**src/rtl/riscv_timer_pkg.sv**
```systemverilog
// Shared constants and types for the memory-mapped machine timer.
// Register word indices, ctrl bit layout and reset values live here.
package riscv_timer_pkg;

  localparam int unsigned TMR_IDX_W = 3;

  // Word index of each register (byte address bits [4:2]).
  localparam logic [TMR_IDX_W-1:0] TMR_MTIME_LO    = 3'd0;
  localparam logic [TMR_IDX_W-1:0] TMR_MTIME_HI    = 3'd1;
  localparam logic [TMR_IDX_W-1:0] TMR_MTIMECMP_LO = 3'd2;
  localparam logic [TMR_IDX_W-1:0] TMR_MTIMECMP_HI = 3'd3;
  localparam logic [TMR_IDX_W-1:0] TMR_CTRL        = 3'd4;
  localparam logic [TMR_IDX_W-1:0] TMR_PRESCALE    = 3'd5;

  localparam int unsigned CTRL_CNT_EN_BIT  = 0;
  localparam int unsigned CTRL_INTR_EN_BIT = 1;
  localparam int unsigned CTRL_W           = 2;

  localparam int unsigned MTIME_W = 64;

  typedef struct packed {
    logic intr_en;
    logic cnt_en;
  } ctrl_t;

  localparam logic [MTIME_W-1:0] MTIME_RST    = 64'h0;
  localparam logic [MTIME_W-1:0] MTIMECMP_RST = 64'hFFFF_FFFF_FFFF_FFFF;
  localparam ctrl_t              CTRL_RST     = '{intr_en: 1'b0, cnt_en: 1'b0};

  // Word index decoded from a byte address; bits [1:0] are don't-care.
  function automatic logic [TMR_IDX_W-1:0] reg_idx(input logic [4:0] byte_addr);
    return byte_addr[4:2];
  endfunction

endpackage

```
**src/rtl/riscv_timer_if.sv**
```systemverilog
// Data-memory bus slice seen by the timer: one-cycle request, ack the next cycle.
interface riscv_timer_if #(
  parameter int unsigned DW    = 32,
  parameter int unsigned ADDRW = 12
);
  logic             sel_i;
  logic             we_i;
  logic [ADDRW-1:0] addr_i;
  logic [DW-1:0]    wdata_i;
  logic [DW-1:0]    rdata_o;
  logic             ack_o;

  modport master (
    output sel_i,
    output we_i,
    output addr_i,
    output wdata_i,
    input  rdata_o,
    input  ack_o
  );

  modport slave (
    input  sel_i,
    input  we_i,
    input  addr_i,
    input  wdata_i,
    output rdata_o,
    output ack_o
  );
endinterface

```
**src/rtl/riscv_timer_prescaler.sv**
```systemverilog
// Programmable divider: fires tick every prescale+1 enabled cycles.
// tick_o is combinational so a tick lands on the same edge that advances mtime.
module riscv_timer_prescaler #(
  parameter int unsigned PSW = 16
) (
  input  logic           clk_i,
  input  logic           rst_i,
  input  logic           en_i,
  input  logic           clr_i,
  input  logic [PSW-1:0] prescale_i,
  output logic           tick_o
);

  logic [PSW-1:0] pcnt;
  logic           wrap_c;

  assign wrap_c = (pcnt == prescale_i);
  assign tick_o = en_i & wrap_c;

  // A prescale write restarts the period from zero.
  always_ff @(posedge clk_i) begin
    if (rst_i || clr_i) begin
      pcnt <= '0;
    end else if (en_i) begin
      if (wrap_c) begin
        pcnt <= '0;
      end else begin
        pcnt <= pcnt + PSW'(1);
      end
    end
  end

endmodule

```
**src/rtl/riscv_timer.sv**
```systemverilog
// Machine timer: 64-bit mtime/mtimecmp with prescaled counting and a
// registered level interrupt while mtime >= mtimecmp and intr_en is set.
module riscv_timer
  import riscv_timer_pkg::*;
#(
  parameter int unsigned DW    = 32,
  parameter int unsigned ADDRW = 12,
  parameter int unsigned PSW   = 16
) (
  input  logic           clk_i,
  input  logic           rst_i,
  riscv_timer_if.slave   bus,
  output logic           t_intr_o
);

  localparam int unsigned HALF_W = MTIME_W / 2;

  logic [MTIME_W-1:0]   mtime;
  logic [MTIME_W-1:0]   mtimecmp;
  ctrl_t                ctrl;
  logic [PSW-1:0]       prescale;

  logic [MTIME_W-1:0]   mtime_next_c;
  logic [TMR_IDX_W-1:0] idx_c;
  logic                 wr_c;
  logic                 rd_c;
  logic                 wr_mtime_lo_c;
  logic                 wr_mtime_hi_c;
  logic                 wr_cmp_lo_c;
  logic                 wr_cmp_hi_c;
  logic                 wr_ctrl_c;
  logic                 wr_prescale_c;
  logic                 tick_c;
  logic                 cmp_hit_c;
  logic [DW-1:0]        rd_mux_c;
  logic                 unused_addr_bits;

  assign unused_addr_bits = ^{bus.addr_i[ADDRW-1:5], bus.addr_i[1:0]};

  // Address decode: one transaction per sel cycle, reads and writes never stall.
  assign idx_c         = reg_idx(bus.addr_i[4:0]);
  assign wr_c          = bus.sel_i & bus.we_i;
  assign rd_c          = bus.sel_i & ~bus.we_i;
  assign wr_mtime_lo_c = wr_c & (idx_c == TMR_MTIME_LO);
  assign wr_mtime_hi_c = wr_c & (idx_c == TMR_MTIME_HI);
  assign wr_cmp_lo_c   = wr_c & (idx_c == TMR_MTIMECMP_LO);
  assign wr_cmp_hi_c   = wr_c & (idx_c == TMR_MTIMECMP_HI);
  assign wr_ctrl_c     = wr_c & (idx_c == TMR_CTRL);
  assign wr_prescale_c = wr_c & (idx_c == TMR_PRESCALE);

  riscv_timer_prescaler #(
    .PSW (PSW)
  ) u_prescaler (
    .clk_i      (clk_i),
    .rst_i      (rst_i),
    .en_i       (ctrl.cnt_en),
    .clr_i      (wr_prescale_c),
    .prescale_i (prescale),
    .tick_o     (tick_c)
  );

  // A software write to either half wins over a same-cycle tick.
  always_comb begin
    mtime_next_c = mtime;
    if (wr_mtime_lo_c) begin
      mtime_next_c[HALF_W-1:0] = bus.wdata_i;
    end else if (wr_mtime_hi_c) begin
      mtime_next_c[MTIME_W-1:HALF_W] = bus.wdata_i;
    end else if (tick_c) begin
      mtime_next_c = mtime + MTIME_W'(1);
    end
  end

  assign cmp_hit_c = (mtime >= mtimecmp);

  // Read mux samples register state before any same-cycle update.
  always_comb begin
    rd_mux_c = '0;
    case (idx_c)
      TMR_MTIME_LO:    rd_mux_c = mtime[HALF_W-1:0];
      TMR_MTIME_HI:    rd_mux_c = mtime[MTIME_W-1:HALF_W];
      TMR_MTIMECMP_LO: rd_mux_c = mtimecmp[HALF_W-1:0];
      TMR_MTIMECMP_HI: rd_mux_c = mtimecmp[MTIME_W-1:HALF_W];
      TMR_CTRL:        rd_mux_c = DW'(ctrl);
      TMR_PRESCALE:    rd_mux_c = DW'(prescale);
      default:         rd_mux_c = '0;
    endcase
  end

  always_ff @(posedge clk_i) begin
    if (rst_i) begin
      mtime    <= MTIME_RST;
      mtimecmp <= MTIMECMP_RST;
      ctrl     <= CTRL_RST;
      prescale <= '0;
    end else begin
      mtime <= mtime_next_c;
      if (wr_cmp_lo_c) begin
        mtimecmp[HALF_W-1:0] <= bus.wdata_i;
      end
      if (wr_cmp_hi_c) begin
        mtimecmp[MTIME_W-1:HALF_W] <= bus.wdata_i;
      end
      if (wr_ctrl_c) begin
        ctrl.cnt_en  <= bus.wdata_i[CTRL_CNT_EN_BIT];
        ctrl.intr_en <= bus.wdata_i[CTRL_INTR_EN_BIT];
      end
      if (wr_prescale_c) begin
        prescale <= bus.wdata_i[PSW-1:0];
      end
    end
  end

  // Bus response and interrupt are registered; reset drops a pending ack.
  always_ff @(posedge clk_i) begin
    if (rst_i) begin
      bus.ack_o   <= 1'b0;
      bus.rdata_o <= '0;
      t_intr_o    <= 1'b0;
    end else begin
      bus.ack_o   <= bus.sel_i;
      bus.rdata_o <= rd_c ? rd_mux_c : '0;
      t_intr_o    <= ctrl.intr_en & cmp_hit_c;
    end
  end

endmodule

```
**src/flat_wrapper.sv**
```systemverilog
// flat-port wrapper written by rule: the top's interface ports become plain ports
module riscv_timer_flat import riscv_timer_pkg::*;
#(
  parameter int unsigned DW    = 32,
  parameter int unsigned ADDRW = 12,
  parameter int unsigned PSW   = 16
)
  (clk_i, rst_i, t_intr_o, bus_sel_i, bus_we_i, bus_addr_i, bus_wdata_i, bus_rdata_o, bus_ack_o);
  riscv_timer_if #(.DW(DW), .ADDRW(ADDRW)) bus_i ();
  input  logic clk_i;
  input  logic rst_i;
  output logic t_intr_o;
  input wire logic [$bits(bus_i.sel_i)-1:0] bus_sel_i;
  input wire logic [$bits(bus_i.we_i)-1:0] bus_we_i;
  input wire logic [$bits(bus_i.addr_i)-1:0] bus_addr_i;
  input wire logic [$bits(bus_i.wdata_i)-1:0] bus_wdata_i;
  output wire logic [$bits(bus_i.rdata_o)-1:0] bus_rdata_o;
  output wire logic [$bits(bus_i.ack_o)-1:0] bus_ack_o;
  assign bus_i.sel_i = bus_sel_i;
  assign bus_i.we_i = bus_we_i;
  assign bus_i.addr_i = bus_addr_i;
  assign bus_i.wdata_i = bus_wdata_i;
  assign bus_rdata_o = bus_i.rdata_o;
  assign bus_ack_o = bus_i.ack_o;
  riscv_timer #(.DW(DW), .ADDRW(ADDRW), .PSW(PSW)) u_core (.clk_i(clk_i), .rst_i(rst_i), .bus(bus_i), .t_intr_o(t_intr_o));
endmodule
```
**config.mk**
```make
export PLATFORM = ihp-sg13g2
export DESIGN_NAME = riscv_timer_flat
export DESIGN_NICKNAME = d
export VERILOG_FILES = /design/src/rtl/riscv_timer_pkg.sv /design/src/rtl/riscv_timer_if.sv /design/src/rtl/riscv_timer_prescaler.sv /design/src/rtl/riscv_timer.sv /design/src/flat_wrapper.sv
export SDC_FILE = /design/constraint.sdc
export NUM_CORES = 1
export LEC_CHECK = 0
export ABC_AREA = 1
export BUFFER_PORTS_ARGS = -buffer_cell sg13g2_buf_1
export CELL_PAD_IN_SITES_DETAIL_PLACEMENT = 1
export CELL_PAD_IN_SITES_GLOBAL_PLACEMENT = 1
export CORE_MARGIN = 20
export CORE_UTILIZATION = 44
export CTS_BUF_LIST = sg13g2_buf_4
export DETAILED_ROUTE_END_ITERATION = 7
export PLACE_DENSITY_LB_ADDON = 0.05
export SYNTH_ARGS = -nofsm -noshare
export SYNTH_HDL_FRONTEND = slang
export SYNTH_SLANG_ARGS = --single-unit
```
**constraint.sdc**
```tcl
create_clock -name clk_i -period 2.4 [get_ports clk_i]
set_input_delay 0.12 -clock clk_i [delete_from_list [all_inputs] [get_ports clk_i]]
set_output_delay 0.12 -clock clk_i [all_outputs]
set_load 0.01 [all_outputs]
```
==> summary.txt, run 1 <==
outcome -> complete, but fails checks
failing checks -> max-fanout violations, negative setup slack
initial antenna violation count -> 0
final worst slack -> -282 ps
register bit total from synthesis -> 196
Setup crit end kind -> register
CTS root buf -> buf_4
type of the worst setup path -> register to register
hold path startpoint -> bus_wdata_i[23]
pin count of the biggest net entering global routing -> 17
R2R setup slack -> -280 ps
fin nets -> 2048
first-pass GRT wire length -> 93800 um
Max Clock Skew -> 24.0 ps
share of cells above drive strength 1 -> 0.0594
Net Sw Frac -> 0.188
mapped cell area -> 21100 um^2
fin area -> 25300 um^2
Metal3 wire len -> 29300 um
worst r2r path cells -> 21
hold path endpoint -> u_core.mtimecmp[55]
Slew Limit Fails -> 0
Via-to-Cell Ratio -> 6.16
Synth top cells by count -> a21oi_1, inv_1, dfrbpq_1
max-fanout violation count -> 1
Num CTS Buffers -> 49
GR Util All Layers -> 0.124
core area -> 47100 um^2
final setup violation count -> 21
Synth Area per Inst -> 13.8 um^2
vias in the first global route -> 12700
DR vias -> 12300
# port buffers -> 72
worst-path cell chain -> nand2_2, nor3_2, nand4_1, buf_2, buf_1, nor3_2, nand4_1, buf_4, nor3_2, nand4_1, nor3_2, nand3_1, nor3_2, nand3_1, buf_4, nor3_1, nand3_1, nand2_2, nand2_2, nand2_2, a21oi_2
PD cells -> 252 nW/um^2
crit start category -> register
crit path time final -> 2680 ps
post-synth top area cell -> dfrbpq_1
Crit path top cell by count -> nor3_2
CTS tree -> done
Static Leak -> 1240 nW
CP max stage delay -> 210 ps
Hold Path Depth -> 3
total of max-cap violations -> 0
H-tree depth -> 5
Final Cycle Share -> 1.12
TNS Setup -> -3060 ps
Synth Flop Type -> dfrbpq_1
CP arrival -> 2970 ps
synth unique cells -> 30
DIE AREA -> 67000 um^2
Clk pwr share -> 0.261
top-area cell type share of the netlist area -> 0.455
later-pin clock latency in the skew report -> 420 ps
fmax -> 0.373 GHz
die width -> 259 um
Die Y -> 259 um
Non-Filler Instances -> 2002
Worst EP required -> 2690 ps
sequential area share after synthesis -> 0.455
Metal2 WL -> 30400 um
P_int -> 5.17 mW
Net Sw Power -> 1.20 mW
Syn-to-layout area delta -> 19.9%
ANT cells -> 0
Wirelength per Cell -> 31.2 um
r2r endpoint -> u_core.mtime[57]
Worst slew margin -> 0.841
# placed instances -> 1864
Ys Warns -> 1
Boundary Pins -> 82
max layer used -> Metal5
CTS sink cnt -> 196
hold crit path type -> primary input to register
Critical Path Fanout Max -> 4
RSZ-0062 raised after global routing -> yes
hold_ws -> 19.8 ps
Final ANT Viol Nets -> 0
worst vdd ir -> 3.83 mV
DP HPWL -> 47700 um
most common cell in the synthesized netlist -> a21oi_1
Fin. Hold Viols -> 0
Comb pwr share -> 0.058
critical path's slowest cell -> dfrbpq_2
cell count after synthesis -> 1532
DRT iter0 DRCs -> 859
row count -> 57
Worst-Margin Slew -> 400 ps
placed cell area -> 23500 um^2
DR WL Metal4 -> 2770 um
Reg power frac -> 0.680
worst reg2reg path startpoint -> u_core.mtime[0]
Area contributors post-synth -> dfrbpq_1, a21oi_1, o21ai_1, inv_1, nand2_1
DRT Pass-1 Iters -> 5
Clk pin slew, worst setup/hold paths -> 50 ps
routability congestion estimate -> 0.495
initial core utilization -> 0.448
total grt overflow -> 0
Routed WL -> 62500 um
well tap count -> 0
Max Root-Sink Buffers -> 3
# DRC -> 0
cells by family (layout without fill, tap and decap cells):
family	count (synthesis)	count (layout)	share of synthesized area
AOI/OAI and AO/OA	530	530	0.244
xor gates and xnor gates	48	48	0.0330
DFF	196	196	0.455
and+or+nand+nor	429	429	0.171
buffers and inverters	328	603	0.0964
other	1	196	0.000344
placed cells by master, fill, tap and decap left out, types with 27 or more instances in the layout:
master / Yosys / routed
a21oi_1: 226 / 218
buf_4: 0 / 53
o21ai_1: 187 / 187
tiehi: 1 / 196
nor2_1: 115 / 111
nor3_1: 45 / 40
xnor2_1: 39 / 39
inv_1: 213 / 215
dfrbpq_1: 196 / 193
buf_1: 110 / 290
nand3_1: 34 / 34
a22oi_1: 79 / 79
nand2_1: 146 / 141
a221oi_1: 27 / 27
cell type report:
| class | instances | area, um^2 |
|---|---|---|
| inverter | 213 | 1160 |
| multi-input combinational | 1007 | 9600 |
| sequential | 196 | 9610 |
| fill | 3459 | 21800 |
| tie | 196 | 1420 |
| clock inverter | 4 | 21.8 |
| timing repair buffer | 337 | 2750 |
| clock buffer | 49 | 711 |
state kept, by name, summed over array words and instances (netlist names):
| signal | count |
|---|---|
| u_core.t_intr_o | 1 |
| u_core.bus.rdata_o | 32 |
| u_core.mtime | 64 |
| u_core.u_prescaler.pcnt | 16 |
| u_core.ctrl | 2 |
| u_core.prescale | 16 |
| u_core.mtimecmp | 64 |
| u_core.bus.ack_o | 1 |
stage by stage:
step	setup WS (ps)	utilization	power, mW
floorplan	167	-	4.57
global placement	-47.0	0.499	4.72
detailed placement	-155	0.499	4.72
CTS	-22.4	0.536	6.36
global route	-455	0.537	6.55
finish	-282	0.537	6.37
power by group through the flow:
| stage | clock network (mW) | registers [mW] | logic (mW) |
|---|---|---|---|
| after detailed placement | 0 | 4.39 | 0.328 |
| after global placement | 0 | 4.39 | 0.324 |
| after floorplan | 0 | 4.38 | 0.189 |
| after global routing | 1.81 | 4.33 | 0.411 |
| after CTS | 1.67 | 4.33 | 0.355 |
| final | 1.66 | 4.33 | 0.371 |
what timing repair did:
| action | 4_1_cts | 5_1_grt |
|---|---|---|
| gates resized for setup | 7 | 36 |
| setup buffers | 79 | 14 |
| hold buffers | 25 | 0 |
| pin swaps | 4 | 13 |
| setup endpoints to repair | 15 | 34 |
| hold endpoints to repair | 45 | 0 |
worst max-delay path by stage:
| stage | from | depth (start not counted) | to |
|---|---|---|---|
| 6_report | u_core.mtime[0] | 21 | u_core.mtime[57] |
| 5_1_grt | u_core.mtime[0] | 22 | u_core.mtime[57] |
| 4_1_cts | u_core.mtime[1] | 20 | u_core.mtime[57] |
| 3_5_place_dp | u_core.mtime[0] | 17 | u_core.mtime[40] |
| 3_3_place_gp | u_core.mtime[0] | 17 | u_core.mtime[40] |
| 2_1_floorplan | u_core.mtime[1] | 20 | u_core.mtime[57] |
routing by layer:
| metal | GRT usage | vias to the layer above |
|---|---|---|
| Metal3 | 0.208 | 396 |
| Metal5 | 0 | - |
| Metal4 | 0.00560 | 4 |
| Metal1 | - | 6091 |
| Metal2 | 0.289 | 5833 |
critical path, delay by kind of cell, from the launching register on:
family | cells | cell delay (ps)
buffers and inverters | 4 | 420
DFF | 1 | 210
AOI/OAI and AO/OA | 1 | 50
and+or+nand+nor | 16 | 1860
Note: power is estimated with default switching activity, not from simulation.
==> run 2: changes to the inputs <==
Settings changed: CTS_BUF_LIST sg13g2_buf_4 to sg13g2_buf_16.
==> run 2 against run 1 <==
  * The run still ends with max-fanout violations, negative setup slack unresolved
  * Wire length up 1.4%
  * Global-route usage up 0.19 points
  * Register-to-register slack worse by 20 ps
  * Setup slack worse by 21 ps
  * Critical endpoint is now u_core.mtime[40]
==> summary.txt, run 2 (same netlist as run 1, synthesis figures left out) <==
CP startpoint -> u_core.mtime[0]
Clk pin slew, worst setup/hold paths -> 20 ps (-30 ps)
final-layout fill cell count -> 3342 (-3.4%)
top flop regs -> u_core.mtime (64), u_core.mtimecmp (64), u_core.bus.rdata_o (32)
PD cells -> 338 nW/um^2 (+34%)
Via-to-Cell Ratio -> 6.20 (+0.71%)
Net Sw Power -> 1.59 mW (+33%)
Setup Slack @ Placement -> -155 ps (unchanged)
DR vias -> 12300 (+0.15%)
Final Cycle Share -> 1.13 (+0.00880)
Final ANT Viol Nets -> 0 (unchanged)
crit path time final -> 2700 ps (+21.1 ps)
register area -> 9610 um^2 (about the same)
P_int -> 7.39 mW (+43%)
RSZ-0062 raised after global routing -> yes
commonest non-fill, non-tap cell in the layout -> buf_1
CTS sink cnt -> 196 (unchanged)
routability congestion estimate -> 0.495 (unchanged)
well tap count -> 0 (unchanged)
initial core utilization -> 0.448 (unchanged)
DRT iter0 DRCs -> 761 (-11%)
share of cells above drive strength 1 -> 0.0643 (+0.00485)
DP HPWL -> 47700 um (unchanged)
failing checks -> max-fanout violations, negative setup slack
Hold Path Depth -> 2 (-1)
Slew Limit Fails -> 0 (unchanged)
Routed WL -> 63400 um (+1.4%)
fmax -> 0.370 GHz (-0.78%)
Metal3 wire len -> 29200 um (-0.39%)
Worst slew margin -> 0.857 (+0.0166)
# port buffers -> 72 (unchanged)
die width -> 259 um (unchanged)
worst setup path end -> u_core.mtime[40]
DRT Pass-1 Iters -> 7 (+2)
Clk pwr share -> 0.475 (+0.214)
GR Util All Layers -> 0.126 (+0.00192)
pin count of the biggest net entering global routing -> 17 (unchanged)
H-tree depth -> 5 (unchanged)
R2R setup slack -> -300 ps (-20 ps)
r2r endpoint -> u_core.mtime[40]
Setup crit end kind -> register
Metal2 WL -> 31000 um (+2.2%)
placed cell area -> 23500 um^2 (unchanged)
Syn-to-layout area delta -> 25.8%
Worst-Margin Slew -> 358 ps (-41.6 ps)
Num CTS Buffers -> 49 (unchanged)
fin area -> 26500 um^2 (+5.0%)
DR WL Metal4 -> 3020 um (+8.8%)
Die Y -> 259 um (unchanged)
CTS tree -> done
final worst slack -> -304 ps (-21.1 ps)
Critical Path Fanout Max -> 3 (-1)
type of the worst setup path -> register to register
Static Leak -> 1210 nW (-2.8%)
fin nets -> 2037 (-0.54%)
total grt overflow -> 0 (unchanged)
Worst EP required -> 2570 ps (-120 ps)
CTS root buf -> buf_16
Max Root-Sink Buffers -> 3 (unchanged)
row count -> 57 (unchanged)
crit start category -> register
worst vdd ir -> 10.4 mV (+170%)
Wirelength per Cell -> 31.8 um (+2.0%)
core area -> 47100 um^2 (unchanged)
Net Sw Frac -> 0.177 (-0.0111)
Comb pwr share -> 0.039 (-0.019)
# DRC -> 0 (unchanged)
max-fanout violation count -> 1 (unchanged)
CP arrival -> 2870 ps (-100 ps)
total of max-cap violations -> 0 (unchanged)
initial antenna violation count -> 0 (unchanged)
Max Clock Skew -> 24.9 ps (+0.920 ps)
ANT cells -> 0 (unchanged)
first-pass GRT wire length -> 95100 um (+1.5%)
Fin. Hold Viols -> 0 (unchanged)
Reg power frac -> 0.486 (-0.194)
Boundary Pins -> 82 (unchanged)
later-pin clock latency in the skew report -> 310 ps (-110 ps)
DIE AREA -> 67000 um^2 (unchanged)
final setup violation count -> 23 (+9.5%)
worst r2r path cells -> 19 (-9.5%)
Multi-input gate area -> 9650 um^2 (+0.55%)
hold crit path type -> primary input to register
outcome -> complete, but fails checks
vias in the first global route -> 12800 (+0.47%)
most frequent cells in the layout -> buf_1, inv_1, a21oi_1, tiehi, dfrbpq_1
worst reg2reg path startpoint -> u_core.mtime[0]
run 2: cell type report:
type | count | area share
Multi-Input combinational cell | 1007 | 0.364
Sequential cell | 196 | 0.362
Tie cell | 196 | 0.0536
Clock inverter | 4 | 0.000821
Inverter | 213 | 0.0438
Timing Repair Buffer | 326 | 0.0920
Clock buffer | 49 | 0.0838
run 2: timing repair:
| action | 4_1_cts | 5_1_grt |
|---|---|---|
| setup endpoints to repair | 19 | 35 |
| endpoints found under the hold margin | 1 | 0 |
| pin swaps | 9 | 26 |
| hold buffers | 1 | 0 |
| setup buffers | 91 | 19 |
| gates resized for setup | 8 | 44 |
run 2: worst min-delay path by stage:
| stage | endpoint | startpoint |
|---|---|---|
| finish | u_core.bus.ack_o | rst_i |
| detailed placement | u_core.mtime[8] | u_core.mtime[8] |
| CTS | u_core.bus.ack_o | rst_i |
| global route | u_core.mtimecmp[22] | bus_wdata_i[22] |
| floorplan | u_core.prescale[13] | bus_wdata_i[13] |
| global placement | u_core.mtime[8] | u_core.mtime[8] |
run 2: metal layers:
layer,vias to the layer above,share of wire,track usage
Metal3,412,0.46,0.209
Metal4,10,0.048,0.00599
Metal2,5846,0.49,0.296
Metal1,6075,-,-
Metal5,-,0.0018,0
run 2: worst max-delay path, cell delays in order (launching register included):
cell      delay (ps)
dfrbpq_2         200
nand2_2           80
nor3_2           150
nand4_1          160
buf_1            110
nor3_2           120
nand4_1          210
buf_4            140
buf_2             90
nor3_2           150
nand2_2           80
nor4_2           100
buf_2            110
nand4_1          180
nor4_2           150
buf_2            110
nand4_1          100
xnor2_1          120
o21ai_1          120
a21oi_1           80
run 2: power groups by stage:
| stage | combinational, mW | sequential, mW | clock (mW) |
|---|---|---|---|
| 2_1_floorplan | 0.189 | 4.38 | 0 |
| 3_3_place_gp | 0.324 | 4.39 | 0 |
| 3_5_place_dp | 0.328 | 4.39 | 0 |
| 4_1_cts | 0.333 | 4.36 | 4.27 |
| 5_1_grt | 0.388 | 4.36 | 4.44 |
| 6_report | 0.348 | 4.36 | 4.26 |
run 2: metrics by stage:
| step | power [mW] | cells | setup TNS (ps) | hold WS (ps) | utilization |
|---|---|---|---|---|---|
| 6_report | 8.98 | 1991 | -2920 | 47.9 | 0.564 |
| 5_1_grt | 9.19 | 1991 | -7720 | 1.28 | 0.564 |
| 4_1_cts | 8.97 | 2009 | -151 | 31.1 | 0.562 |
| 3_5_place_dp | 4.72 | 1864 | -1020 | 289 | 0.499 |
| 3_3_place_gp | 4.72 | 1864 | -47.0 | 275 | 0.499 |
| 2_1_floorplan | 4.57 | 1727 | 0 | 220 | - |
